**src/rtl/regfile_ctrl_pkg.sv**
```systemverilog
// regfile_ctrl_pkg
// Shared constants for the register-file micro-op sequencer:
//   - command opcodes carried on cmd_op
//   - register-file function codes driven on fun_sel
//   - register index encoding (0-3 = R1-R4, 4-7 = S1-S4)
//   - sequencer state enumeration
//   - command rejection rule shared by the FSM
package regfile_ctrl_pkg;

    // Command opcodes
    localparam logic [2:0] OP_NOP  = 3'b000;
    localparam logic [2:0] OP_LOAD = 3'b001;
    localparam logic [2:0] OP_MOVE = 3'b010;
    localparam logic [2:0] OP_CLR  = 3'b011;
    localparam logic [2:0] OP_INC  = 3'b100;
    localparam logic [2:0] OP_DEC  = 3'b101;
    localparam logic [2:0] OP_SWAP = 3'b110;
    localparam logic [2:0] OP_RSVD = 3'b111;

    // Register-file function select codes
    localparam logic [2:0] FUN_DEC  = 3'b000;
    localparam logic [2:0] FUN_INC  = 3'b001;
    localparam logic [2:0] FUN_LOAD = 3'b010;
    localparam logic [2:0] FUN_CLR  = 3'b011;

    // Register indices
    localparam logic [2:0] IDX_R1 = 3'd0;
    localparam logic [2:0] IDX_R2 = 3'd1;
    localparam logic [2:0] IDX_R3 = 3'd2;
    localparam logic [2:0] IDX_R4 = 3'd3;
    localparam logic [2:0] IDX_S1 = 3'd4;
    localparam logic [2:0] IDX_S2 = 3'd5;
    localparam logic [2:0] IDX_S3 = 3'd6;
    localparam logic [2:0] IDX_S4 = 3'd7;

    // Sequencer states. ST_SW4 is only reached when S4 scrubbing is built in.
    typedef enum logic [2:0] {
        ST_IDLE = 3'd0,
        ST_EXEC = 3'd1,
        ST_SW1  = 3'd2,
        ST_SW2  = 3'd3,
        ST_SW3  = 3'd4,
        ST_SW4  = 3'd5,
        ST_ERR  = 3'd6
    } state_t;

    // A command is rejected when it uses the reserved opcode, or when a SWAP
    // names S4, which the SWAP sequence needs as its temporary.
    function automatic logic is_rejected(input logic [2:0] op,
                                         input logic [2:0] a,
                                         input logic [2:0] b);
        return (op == OP_RSVD) ||
               ((op == OP_SWAP) && ((a == IDX_S4) || (b == IDX_S4)));
    endfunction

endpackage

```
**src/rtl/regsel_decoder.sv**
```systemverilog
// regsel_decoder
// Combinational decode of one register index plus a write enable into the
// register file's active-low enable pair. Bit 3 of each field addresses the
// lowest-numbered register (R1 / S1). With wr_en low both fields are 1111.
// Ports:
//   idx     in  3  register index, 0-3 = R1-R4, 4-7 = S1-S4
//   wr_en   in  1  request a write this cycle
//   reg_sel out 4  active-low enables for R1..R4
//   scr_sel out 4  active-low enables for S1..S4
module regsel_decoder (
    input  logic [2:0] idx,
    input  logic       wr_en,
    output logic [3:0] reg_sel,
    output logic [3:0] scr_sel
);

    always_comb begin
        reg_sel = 4'b1111;
        scr_sel = 4'b1111;
        if (wr_en) begin
            // idx[2] picks the bank; idx[1:0] walks from bit 3 downwards.
            if (idx[2]) begin
                scr_sel = ~(4'b1000 >> idx[1:0]);
            end else begin
                reg_sel = ~(4'b1000 >> idx[1:0]);
            end
        end
    end

endmodule

```
**src/rtl/regfile_op_sequencer.sv**
```systemverilog
// regfile_op_sequencer
// Multi-cycle micro-op controller for an 8-entry register file (R1-R4,
// S1-S4). Accepts one command at a time and sequences LOAD, MOVE, CLR,
// INC-by-N, DEC-by-N and SWAP (S4 is the SWAP temporary).
//
// Handshake: a command is accepted on a rising edge where cmd_valid and
// cmd_ready are both high; cmd_ready is high only in IDLE. All command fields
// are captured on that edge and are ignored afterwards. cmd_ready stays low
// through the done/error cycle, so accepts are at least latency + 1 apart.
//
// Configuration macro: SWAP_SCRUB_EN -- when defined, SWAP adds a fourth
// cycle that clears S4 and done moves to that cycle.
//
// Ports:
//   clk        in  1      system clock, rising edge
//   rst_n      in  1      asynchronous active-low reset
//   cmd_valid  in  1      command present
//   cmd_ready  out 1      sequencer can accept a command (IDLE only)
//   cmd_op     in  3      opcode
//   cmd_dst    in  3      destination / SWAP operand a
//   cmd_src    in  3      source / SWAP operand b
//   cmd_count  in  CNT_W  INC/DEC repeat count
//   busy       out 1      command in progress
//   done       out 1      pulse in the last active cycle of a command
//   error      out 1      pulse in the cycle after a rejected command
//   out_a_sel  out 3      read-port A select
//   out_b_sel  out 3      read-port B select (unused by these ops, held 0)
//   fun_sel    out 3      register function code
//   reg_sel    out 4      active-low enables R1..R4 (bit3 = R1)
//   scr_sel    out 4      active-low enables S1..S4 (bit3 = S1)
//   i_mux_sel  out 1      0 = external data onto I, 1 = OutA onto I
//   fsm_state  out 3      current state encoding, for observation
module regfile_op_sequencer
    import regfile_ctrl_pkg::*;
#(
    parameter int CNT_W = 4
) (
    input  logic             clk,
    input  logic             rst_n,
    input  logic             cmd_valid,
    output logic             cmd_ready,
    input  logic [2:0]       cmd_op,
    input  logic [2:0]       cmd_dst,
    input  logic [2:0]       cmd_src,
    input  logic [CNT_W-1:0] cmd_count,
    output logic             busy,
    output logic             done,
    output logic             error,
    output logic [2:0]       out_a_sel,
    output logic [2:0]       out_b_sel,
    output logic [2:0]       fun_sel,
    output logic [3:0]       reg_sel,
    output logic [3:0]       scr_sel,
    output logic             i_mux_sel,
    output logic [2:0]       fsm_state
);

    state_t           state;
    logic [2:0]       op_q;
    logic [2:0]       dst_q;
    logic [2:0]       src_q;
    logic [CNT_W-1:0] cnt_q;

    logic             wr_en;
    logic [2:0]       wr_idx;

    logic             is_rep;
    assign is_rep = (op_q == OP_INC) || (op_q == OP_DEC);

    // ------------------------------------------------------------------
    // State, captured command and repeat counter
    // ------------------------------------------------------------------
    always_ff @(posedge clk or negedge rst_n) begin
        if (!rst_n) begin
            state <= ST_IDLE;
            op_q  <= OP_NOP;
            dst_q <= '0;
            src_q <= '0;
            cnt_q <= '0;
        end else begin
            case (state)
                ST_IDLE: begin
                    cnt_q <= '0;
                    if (cmd_valid) begin
                        op_q  <= cmd_op;
                        dst_q <= cmd_dst;
                        src_q <= cmd_src;
                        cnt_q <= cmd_count;
                        if (is_rejected(cmd_op, cmd_dst, cmd_src)) begin
                            state <= ST_ERR;
                        end else if ((cmd_op == OP_SWAP) && (cmd_dst != cmd_src)) begin
                            state <= ST_SW1;
                        end else begin
                            // NOP, LOAD, MOVE, CLR, INC, DEC and SWAP a==a
                            state <= ST_EXEC;
                        end
                    end
                end
                ST_EXEC: begin
                    // INC/DEC stay here while more than one write remains.
                    if (is_rep && (cnt_q > CNT_W'(1))) begin
                        cnt_q <= cnt_q - CNT_W'(1);
                    end else begin
                        cnt_q <= '0;
                        state <= ST_IDLE;
                    end
                end
                ST_SW1: state <= ST_SW2;
                ST_SW2: state <= ST_SW3;
`ifdef SWAP_SCRUB_EN
                ST_SW3: state <= ST_SW4;
                ST_SW4: state <= ST_IDLE;
`else
                ST_SW3: state <= ST_IDLE;
`endif
                ST_ERR: state <= ST_IDLE;
                default: state <= ST_IDLE;
            endcase
        end
    end

    // ------------------------------------------------------------------
    // Control decode from registered state and captured command
    // ------------------------------------------------------------------
    always_comb begin
        cmd_ready = (state == ST_IDLE);
        busy      = (state != ST_IDLE);
        done      = 1'b0;
        error     = 1'b0;
        fun_sel   = FUN_DEC;
        out_a_sel = '0;
        i_mux_sel = 1'b0;
        wr_en     = 1'b0;
        wr_idx    = '0;
        case (state)
            ST_EXEC: begin
                done   = 1'b1;
                wr_idx = dst_q;
                case (op_q)
                    OP_LOAD: begin
                        fun_sel = FUN_LOAD;
                        wr_en   = 1'b1;
                    end
                    OP_MOVE: begin
                        out_a_sel = src_q;
                        i_mux_sel = 1'b1;
                        fun_sel   = FUN_LOAD;
                        wr_en     = 1'b1;
                    end
                    OP_CLR: begin
                        fun_sel = FUN_CLR;
                        wr_en   = 1'b1;
                    end
                    OP_INC, OP_DEC: begin
                        // A zero count is a single no-write cycle.
                        wr_en = (cnt_q != '0);
                        if (wr_en) begin
                            fun_sel = (op_q == OP_INC) ? FUN_INC : FUN_DEC;
                        end
                        done = (cnt_q <= CNT_W'(1));
                    end
                    default: begin
                        // NOP and SWAP with identical operands: no write.
                    end
                endcase
            end
            ST_SW1: begin
                // S4 <- a
                out_a_sel = dst_q;
                i_mux_sel = 1'b1;
                fun_sel   = FUN_LOAD;
                wr_en     = 1'b1;
                wr_idx    = IDX_S4;
            end
            ST_SW2: begin
                // a <- b
                out_a_sel = src_q;
                i_mux_sel = 1'b1;
                fun_sel   = FUN_LOAD;
                wr_en     = 1'b1;
                wr_idx    = dst_q;
            end
            ST_SW3: begin
                // b <- S4
                out_a_sel = IDX_S4;
                i_mux_sel = 1'b1;
                fun_sel   = FUN_LOAD;
                wr_en     = 1'b1;
                wr_idx    = src_q;
`ifdef SWAP_SCRUB_EN
                done      = 1'b0;
`else
                done      = 1'b1;
`endif
            end
            ST_SW4: begin
                // S4 <- 0
                fun_sel = FUN_CLR;
                wr_en   = 1'b1;
                wr_idx  = IDX_S4;
                done    = 1'b1;
            end
            ST_ERR: begin
                error = 1'b1;
            end
            default: begin
            end
        endcase
    end

    assign out_b_sel = 3'b000;
    assign fsm_state = state;

    regsel_decoder u_regsel_decoder (
        .idx     (wr_idx),
        .wr_en   (wr_en),
        .reg_sel (reg_sel),
        .scr_sel (scr_sel)
    );

endmodule

```
**config.mk**
```make
export PLATFORM = ihp-sg13g2
export DESIGN_NAME = regfile_op_sequencer
export DESIGN_NICKNAME = d
export VERILOG_FILES = /design/src/rtl/regfile_ctrl_pkg.sv /design/src/rtl/regsel_decoder.sv /design/src/rtl/regfile_op_sequencer.sv
export SDC_FILE = /design/constraint.sdc
export NUM_CORES = 1
export LEC_CHECK = 0
export ABC_AREA = 1
export BUFFER_PORTS_ARGS = -buffer_cell sg13g2_buf_1
export CELL_PAD_IN_SITES_DETAIL_PLACEMENT = 1
export CELL_PAD_IN_SITES_GLOBAL_PLACEMENT = 1
export CORE_MARGIN = 30
export CORE_UTILIZATION = 34
export DETAILED_ROUTE_END_ITERATION = 16
export PLACE_DENSITY = 0.82
export SYNTH_ARGS = -nofsm -noshare
export SYNTH_HDL_FRONTEND = slang
export SYNTH_HIERARCHICAL = 1
export SYNTH_SLANG_ARGS = --single-unit
```
**constraint.sdc**
```tcl
create_clock -name clk -period 0.95 [get_ports clk]
set_input_delay 0.095 -clock clk [delete_from_list [all_inputs] [get_ports clk]]
set_output_delay 0.095 -clock clk [all_outputs]
set_load 0.01 [all_outputs]
```
==> results.toml, run 1 <==
[synthesis]
yosys_warnings = 4
synth_cells = 173
yosysTopAreaCell = "dfrbpq_1"
synth_area_sq_um = 2080
synth-seq-cells = 16
synth.area.top_cells = "dfrbpq_1, nand2_1, inv_1"
ys_types = 21
avgSynthCellArea_sq_um = 12.0
yosysSeqAreaShare = 0.376
synth_top_area_frac = 0.376

[global_route]
grt_pass1_vias = 1508
grt_busiest_layer = "Metal2"
use_metal3 = 0.0702
grt_pass1_wl_microns = 10100
use_metal4 = 0
metal2_usage = 0.125
antenna_found_initial = 0
grt_max_degree = 9
grt.overflow.total = 0
grt_usage = 0.0472

[worst_setup_path]
crit_fanout = 6
worstSetupPathType = "reg2out"
crit_arrival_ns = 1.13
r2r-end = "op_q[2]"
startpoint_type = "flip-flop"
r2r_cells = 8
critPathRequiredTime_ns = 0.85
end_kind = "primary output"
r2r-start = "fsm_state[2]"
reg2reg_slack_ns = -0.07

[layout]
multi_input_area_sq_um = 1170
ff_latch_area_sq_um = 789
area_delta_synth_final_pct = 48.3
n_antenna_cell = 0
final_nets = 280
layout.cells.non_filler = 265
layout-drive-gt1-share = 0.358
finalCoreUtilization = 0.526
nFillCells = 454
fin_area_sq_um = 3090

[die]
die_y_microns = 138
rows = 20
die_area_sq_um = 19100
taps = 0
dieWidth_microns = 138
initial_core_util = 0.354
core_area_sq_um = 5880
ioPinCount = 41

[drt]
drc = 0
dr.pass1.iters = 4
vias = 1457
routedWlPerCell_microns = 27.1
via_per_inst = 5.50
ant_nets = 0
wl_microns = 7180
drt_iter0_drc = 57

[sta]
setup_viol = 27
tightest_slew_ns = 0.162
slew_headroom = 0.935
finalCritPeriodShare = 1.29
clock.fmax_mhz = 814
finClkSkew_ns = 0.00632
setup_ws_ns = -0.279
period_minus_slack_ns = 1.23
drv_slew = 0
rsz0062_at_grt = "true"
fin_setup_tns_ns = -3.84
drv_fanout = 0
hold_viol = 0

[cts]
h-tree-depth = 2
clkSlewWorstSetupHoldPaths_ns = 0.04
cts_buffers = 5
tritoncts = "built"
root_buffer = "buf_4"
clockBufferDepth = 2
clk_latency_ns = 0.19
ctsHoldBuffers = 0
clock_sinks = 16

[worst_hold_path]
holdPathEnd = "cnt_q[3]"
min_from = "cmd_count[3]"
hold_path_depth = 3
hold_class = "in2reg"

[placement]
dp_hpwl_microns = 4680
placement.cell_area_sq_um = 2640
dp.cells = 247
detailedPlace.worstSlack_ns = -0.100
gp_congestion = 0.509
io_buffer_count = 36

[pwr]
leakage_nw = 162
peakVddDrop_mv = 19.6
power_density_nw_per_um2 = 1490

[outcome]
status = "finished with violations"
violations = "setup timing"

[flow_run]
maxCapViolations = 0
[cell usage after synthesis]
cell type  instances
nor3_1             4
xnor2_1            3
nand2_2            5
nand3_1           12
o21ai_1            9
dfrbpq_1          16
inv_2              3
nand3b_1           1
nor2_2             6
buf_8              1
nand2b_1           2
nor2_1            15
a22oi_1            1
mux2_2             3
a21oi_1           15
buf_1              4
inv_1             30
tielo              1
nor2b_1            4
a21o_1             1
nand2_1           37
[worst max-delay path, cell delays in order (launching register included)]
cell and delay, ns:
dfrbpq_2 0.24, nor2_2 0.06, inv_2 0.04, nor2_2 0.04
a21oi_2 0.08, nand3_1 0.14, buf_2 0.13, nor2_2 0.06
nand2_1 0.05, buf_2 0.09
[metal layers]
| layer | share of wire | routed length [microns] |
|---|---|---|
| Metal5 | 0 | 0 |
| Metal4 | 0.018 | 131 |
| Metal3 | 0.41 | 2950 |
| Metal2 | 0.57 | 4100 |
[where the power goes]
part	switching (mW)	total, mW	internal (mW)
Clock	0.178	0.406	0.228
Sequential	0.193	1.53	1.34
Combinational	1.45	2.65	1.20
[registers in the layout, indices dropped and copies added, names as in the netlist]
register	flops
cnt_q	4
op_q	3
src_q	3
fsm_state	3
dst_q	3
[cells by family after synthesis]
| logic type | count (synthesis) | share of synthesized area |
|---|---|---|
| simple gates | 86 | 0.341 |
| compound gates | 26 | 0.116 |
| buf+inv | 38 | 0.114 |
| xor+xnor | 3 | 0.0209 |
| flops | 16 | 0.376 |
| mux | 3 | 0.0287 |
| other cells | 1 | 0.00348 |
[worst max path at each step]
| stage | startpoint | to | slack [ns] | depth (start not counted) |
|---|---|---|---|---|
| 2_1_floorplan | fsm_state[0] | reg_sel[0] | 0.003 | 8 |
| 3_3_place_gp | fsm_state[0] | reg_sel[3] | -0.04 | 9 |
| 3_5_place_dp | fsm_state[1] | scr_sel[3] | -0.10 | 9 |
| 4_1_cts | fsm_state[0] | reg_sel[1] | -0.25 | 10 |
| 5_1_grt | fsm_state[2] | reg_sel[0] | -0.36 | 9 |
| 6_report | fsm_state[2] | scr_sel[2] | -0.28 | 9 |
[final cells by class]
type                    count  share of cell area
multi-input cells         118               0.379
clock buffers               8              0.0305
tie cells                   4             0.00940
repair buffers             86               0.257
inverters                  33              0.0693
flip-flops and latches     16               0.255
[per-stage QoR]
stage                     power (mW)  hold WS, ns
after floorplan                 2.61        0.188
after global placement          3.36        0.263
after detailed placement        3.42        0.274
after CTS                       4.23       0.0714
after global routing            4.90       0.0716
final                           4.59       0.0800
[cell usage in the layout (no fill, tap or decap)]
master,instances
nor2_1,8
nand2_2,20
buf_8,7
a21oi_1,11
mux2_2,3
a21oi_2,4
nand2b_1,2
nor2b_1,2
a21o_1,1
nor3_1,3
nand3b_1,1
nor2_2,13
inv_2,10
buf_4,7
inv_4,3
dfrbpq_2,3
buf_1,58
a22oi_1,1
nand3_1,12
xnor2_1,3
inv_1,20
o21ai_1,9
buf_2,22
tielo,4
nor2b_2,2
nor3_2,1
nand2_1,22
dfrbpq_1,13
[what timing repair did]
action / 4_1_cts / 5_1_grt
setup buffers: 12 / 3
pin swaps: 15 / 11
setup endpoints to repair: 22 / 33
hold endpoints to repair: 0 / 0
gates resized for setup: 39 / 32
gates cloned: 0 / 0
Power figures use the tool's default switching activity.
==> run 2: changes to the inputs <==
- PLACE_DENSITY: 0.82 -> 0.76
==> results.toml, run 2 (synthesized netlist as in run 1, its figures left out) <==
[layout]
final_nets = 276
layout-drive-gt1-share = 0.363
largest_reg_flops = 4
n_antenna_cell = 0
area_delta_synth_final_pct = 46.6
final_cell_mix = "buf_1, nand2_1, buf_2, inv_1, nand2_2"
final_common_cell = "buf_1"
layout.cells.non_filler = 259
regMostFlops = "cnt_q"

[die]
core_area_sq_um = 5880
taps = 0
initial_core_util = 0.354
die_area_sq_um = 19100
ioPinCount = 41
dieWidth_microns = 138
rows = 20
die_y_microns = 138

[worst_setup_path]
critPathMostFrequentCell = "nor2_2"
path_delay_family = "simple AND/OR/NAND/NOR gates"
critPathLaunch = "fsm_state[2]"
startpoint_type = "flip-flop"
worstSetupPathType = "reg2out"
critPathRequiredTime_ns = 0.85
critPathBufInv = 2
crit_arrival_ns = 1.09
crit_fanout = 6
critPathSlowestCell = "dfrbpq_2"
end_kind = "primary output"
r2r-start = "fsm_state[2]"
path_cells = "nor2_2 -> inv_2 -> nor2_2 -> a21oi_2 -> nand3_1 -> nor2_1 -> nand2_1 -> buf_2"
cpPeakStageDelay_ns = 0.24

[global_route]
grt_pass1_vias = 1397
grt_max_degree = 9
antenna_found_initial = 0
grt_pass1_wl_microns = 9110
grt.overflow.total = 0
grt_usage = 0.0429

[sta]
drv_slew = 0
fin_setup_tns_ns = -2.67
period_minus_slack_ns = 1.18
hold_viol = 0
clock.fmax_mhz = 845
finalCritPeriodShare = 1.25
finClkSkew_ns = 0.00485
setup_viol = 19
tightest_slew_ns = 0.228
slew_headroom = 0.909
drv_fanout = 0
fin_hold_ws_ns = 0.0897
rsz0062_at_grt = "true"
setup_ws_ns = -0.234

[placement]
gp_congestion = 0.516
dp_hpwl_microns = 4810
dp.cells = 242
io_buffer_count = 36

[cts]
h-tree-depth = 2
clk_latency_ns = 0.19
clockBufferDepth = 2
root_buffer = "buf_4"
clock_sinks = 16
tritoncts = "built"
cts_buffers = 5
clkSlewWorstSetupHoldPaths_ns = 0.04

[pwr]
finalPower_mw = 4.38
sw_frac_of_total = 0.376
peakVddDrop_mv = 6.49
p_int_mw = 2.73
p_seq_frac = 0.344
p_sw_mw = 1.65
clkPwrFrac = 0.084
leakage_nw = 164
pwr-share-comb = 0.572
power_density_nw_per_um2 = 1430

[flow_run]
maxCapViolations = 0

[worst_hold_path]
min_from = "cmd_count[3]"
hold_class = "in2reg"

[drt]
drt_iter0_drc = 58
via_per_inst = 5.05
vias = 1308
routedWlPerCell_microns = 23.7
wl_microns = 6150
dr.pass1.iters = 4
drc = 0
ant_nets = 0

[outcome]
status = "finished with violations"
violations = "setup timing"
[run 2: what timing repair did]
| action | 4_1_cts | 5_1_grt |
|---|---|---|
| pin swaps | 9 | 11 |
| setup buffers | 10 | 6 |
| hold buffers | 0 | 0 |
| resized for setup | 33 | 37 |
| endpoints found under the setup margin | 23 | 33 |
[run 2: cell type report]
class / count / area [sq um]
repair buffers: 82 / 778
inverters: 33 / 210
multi-input cells: 118 / 1160
fillers: 468 / 2830
flip-flops and latches: 16 / 791
tie cells: 4 / 29.0
clock buffers: 6 / 79.8
[run 2: power groups by stage]
stage | Clock, mW | Combinational [mW] | Sequential (mW)
3_5_place_dp | 0 | 1.93 | 1.49
5_1_grt | 0.403 | 2.81 | 1.53
4_1_cts | 0.373 | 2.22 | 1.49
6_report | 0.366 | 2.50 | 1.51
2_1_floorplan | 0 | 1.12 | 1.49
3_3_place_gp | 0 | 1.88 | 1.48
[run 2: path summary, 6_finish.rpt]
kind	slack, ns	depth (start not counted)	endpoint
max reg2reg	-0.04	6	src_q[2]
min reg2reg	0.33	2	dst_q[0]
min in group asynchronous	0.26	1	fsm_state[0]
max	-0.23	8	scr_sel[3]
max in group asynchronous	0.54	2	src_q[1]
min	0.09	3	cnt_q[3]
[run 2: layer usage]
layer / up-vias / track usage / routed length, microns
Metal5: - / 0 / 0
Metal4: 0 / 0 / 92
Metal3: 17 / 0.0669 / 2640
Metal2: 574 / 0.109 / 3410
Metal1: 717 / - / -
[run 2: through the flow]
stage           util  instance area [sq um]  setup slack [ns]
2_1_floorplan      -                   2120           0.00293
3_3_place_gp   0.448                   2630           -0.0245
3_5_place_dp   0.448                   2630           -0.0847
4_1_cts        0.489                   2880            -0.226
5_1_grt        0.519                   3050            -0.336
6_report       0.519                   3050            -0.234
[run 2: worst register-to-register path, delay by kind of cell (launching register included)]
family	cells	stage delay [ns]
buffers and inverters	2	0.21
multiplexers	1	0.18
flip-flops	1	0.23
AND/OR/NAND/NOR	3	0.25
==> run 3: changes to the inputs <==
- BUFFER_PORTS_ARGS: -buffer_cell sg13g2_buf_1 -> unset
- CORE_UTILIZATION: 34 -> 41
- DONT_BUFFER_PORTS: unset -> 1
- TNS_END_PERCENT: unset -> 5
==> results.toml, run 3 (synthesized netlist as in run 1, its figures left out) <==
[layout]
final_common_cell = "buf_1"
nFillCells = 348
n_antenna_cell = 0
finalCoreUtilization = 0.578
largest_reg_flops = 4
regMostFlops = "cnt_q"
final_cell_mix = "buf_1, nand2_2, inv_1, nand2_1, dfrbpq_1"
layout-drive-gt1-share = 0.308
final_nets = 242
area_delta_synth_final_pct = 33.2

[global_route]
grt_pass1_vias = 1257
grt_usage = 0.0480
grt_pass1_wl_microns = 9010
antenna_found_initial = 0
grt_max_degree = 17
grt.overflow.total = 0

[worst_setup_path]
critPathRequiredTime_ns = 0.85
crit_fanout = 6
startpoint_type = "flip-flop"
end_kind = "primary output"
worstSetupPathType = "reg2out"
path_delay_family = "buffers and inverters"
path_cells = "nand2_2 -> nor2_2 -> buf_1 -> buf_1 -> buf_1 -> buf_1 -> a21oi_1 -> nand2_2"
cpPeakStageDelay_ns = 0.23
critPathBufInv = 4
critPathMostFrequentCell = "buf_1"
critPathSlowestCell = "dfrbpq_2"
crit_arrival_ns = 1.06

[pwr]
sw_frac_of_total = 0.401
peakVddDrop_mv = 9.09
clkPwrFrac = 0.100
leakage_nw = 120
p_seq_frac = 0.376
p_int_mw = 2.40
finalPower_mw = 4.01
power_density_nw_per_um2 = 1440
p_sw_mw = 1.60
pwr-share-comb = 0.524

[die]
taps = 0
rows = 18
dieWidth_microns = 131
ioPinCount = 41
die_area_sq_um = 17200
core_area_sq_um = 4800
die_y_microns = 131
initial_core_util = 0.434

[cts]
clockBufferDepth = 2
cts_buffers = 5
root_buffer = "buf_4"
clk_latency_ns = 0.19
clkSlewWorstSetupHoldPaths_ns = 0.04
clock_sinks = 16
h-tree-depth = 2
tritoncts = "built"

[placement]
io_buffer_count = 0
detailedPlace.worstSlack_ns = -0.0747
gp_congestion = 0.543
dp_hpwl_microns = 4960

[drt]
drt_iter0_drc = 49
via_per_inst = 5.58
dr.pass1.iters = 4
wl_microns = 6280
vias = 1267
ant_nets = 0
routedWlPerCell_microns = 27.7
drc = 0

[sta]
slew_headroom = 0.910
tightest_slew_ns = 0.226
setup_viol = 16
finalCritPeriodShare = 1.22
drv_slew = 0
drv_fanout = 0
clock.fmax_mhz = 864
fin_setup_tns_ns = -2.33
setup_ws_ns = -0.208
rsz0062_at_grt = "true"
period_minus_slack_ns = 1.16
finClkSkew_ns = 0.00724
hold_viol = 0

[outcome]
status = "finished with violations"
violations = "setup timing"

[flow_run]
maxCapViolations = 0

[worst_hold_path]
hold_class = "in2reg"
[run 3: changes by cell type in the layout (fill, tap and decap cells not counted), moves of 3 or more]
cell / change
buf_2: -16
buf_8: -6
inv_1: +3
nand2_2: +5
nand2_1: -5
buf_1: -21
dlygate4sd3_1: +10
[run 3: what timing repair did]
action,4_1_cts,5_1_grt
setup endpoints to repair,20,32
gates resized for setup,28,11
hold endpoints to repair,2,1
setup buffers,9,0
pin swaps,13,9
hold buffers,2,8
[run 3: final cells by class]
| type | instances | area [sq um] | share of cell area |
|---|---|---|---|
| timing repair buffer | 48 | 503 | 0.181 |
| sequential | 16 | 789 | 0.284 |
| inverter | 33 | 198 | 0.0713 |
| tie | 4 | 29.0 | 0.0105 |
| clock buffer | 8 | 94.3 | 0.0340 |
| multi-input combinational | 118 | 1160 | 0.419 |
[run 3: final timing paths]
| check | end | depth (start not counted) | startpoint | slack, ns |
|---|---|---|---|---|
| hold reg to reg | cnt_q[3] | 2 | cnt_q[3] | 0.35 |
| hold / removal | cnt_q[3] | 2 | cmd_count[3] | 0.006 |
| setup reg to reg | cnt_q[0] | 7 | fsm_state[1] | -0.04 |
| setup / recovery | out_a_sel[2] | 8 | fsm_state[2] | -0.21 |
| min in group asynchronous | cnt_q[1] | 1 | rst_n | 0.37 |
| max in group asynchronous | op_q[0] | 1 | rst_n | 0.44 |
[run 3: power by group through the flow]
stage | Sequential [mW] | Clock [mW] | Combinational (mW)
final | 1.51 | 0.402 | 2.10
after global routing | 1.53 | 0.430 | 2.33
after CTS | 1.50 | 0.404 | 2.01
after detailed placement | 1.50 | 0 | 1.77
after global placement | 1.48 | 0 | 1.67
after floorplan | 1.49 | 0 | 1.12
[run 3: metrics by stage]
| stage | instance area [sq um] | cells | hold WS (ns) |
|---|---|---|---|
| after floorplan | 2120 | 176 | 0.188 |
| after global routing | 2770 | 227 | 0.00259 |
| after CTS | 2600 | 219 | 0.00411 |
| final | 2770 | 227 | 0.00554 |
| after detailed placement | 2320 | 201 | 0.197 |
| after global placement | 2320 | 201 | 0.192 |
[run 3: worst register-to-register path, stage by stage, from the launching register on]
cell and delay (ns):
dfrbpq_2 0.20, buf_2 0.08, nor2_2 0.08, nand2_2 0.09, nor2_2 0.12, buf_4 0.15
a22oi_1 0.08, o21ai_1 0.06
[run 3: metal layers]
metal / track usage / routed length (microns) / part of all wire / vias to the layer above
Metal4: 0 / 157 / 0.025 / 0
Metal3: 0.0650 / 2380 / 0.38 / 29
Metal1: - / - / - / 652
Metal5: 0 / 0 / 0 / -
Metal2: 0.135 / 3740 / 0.60 / 586
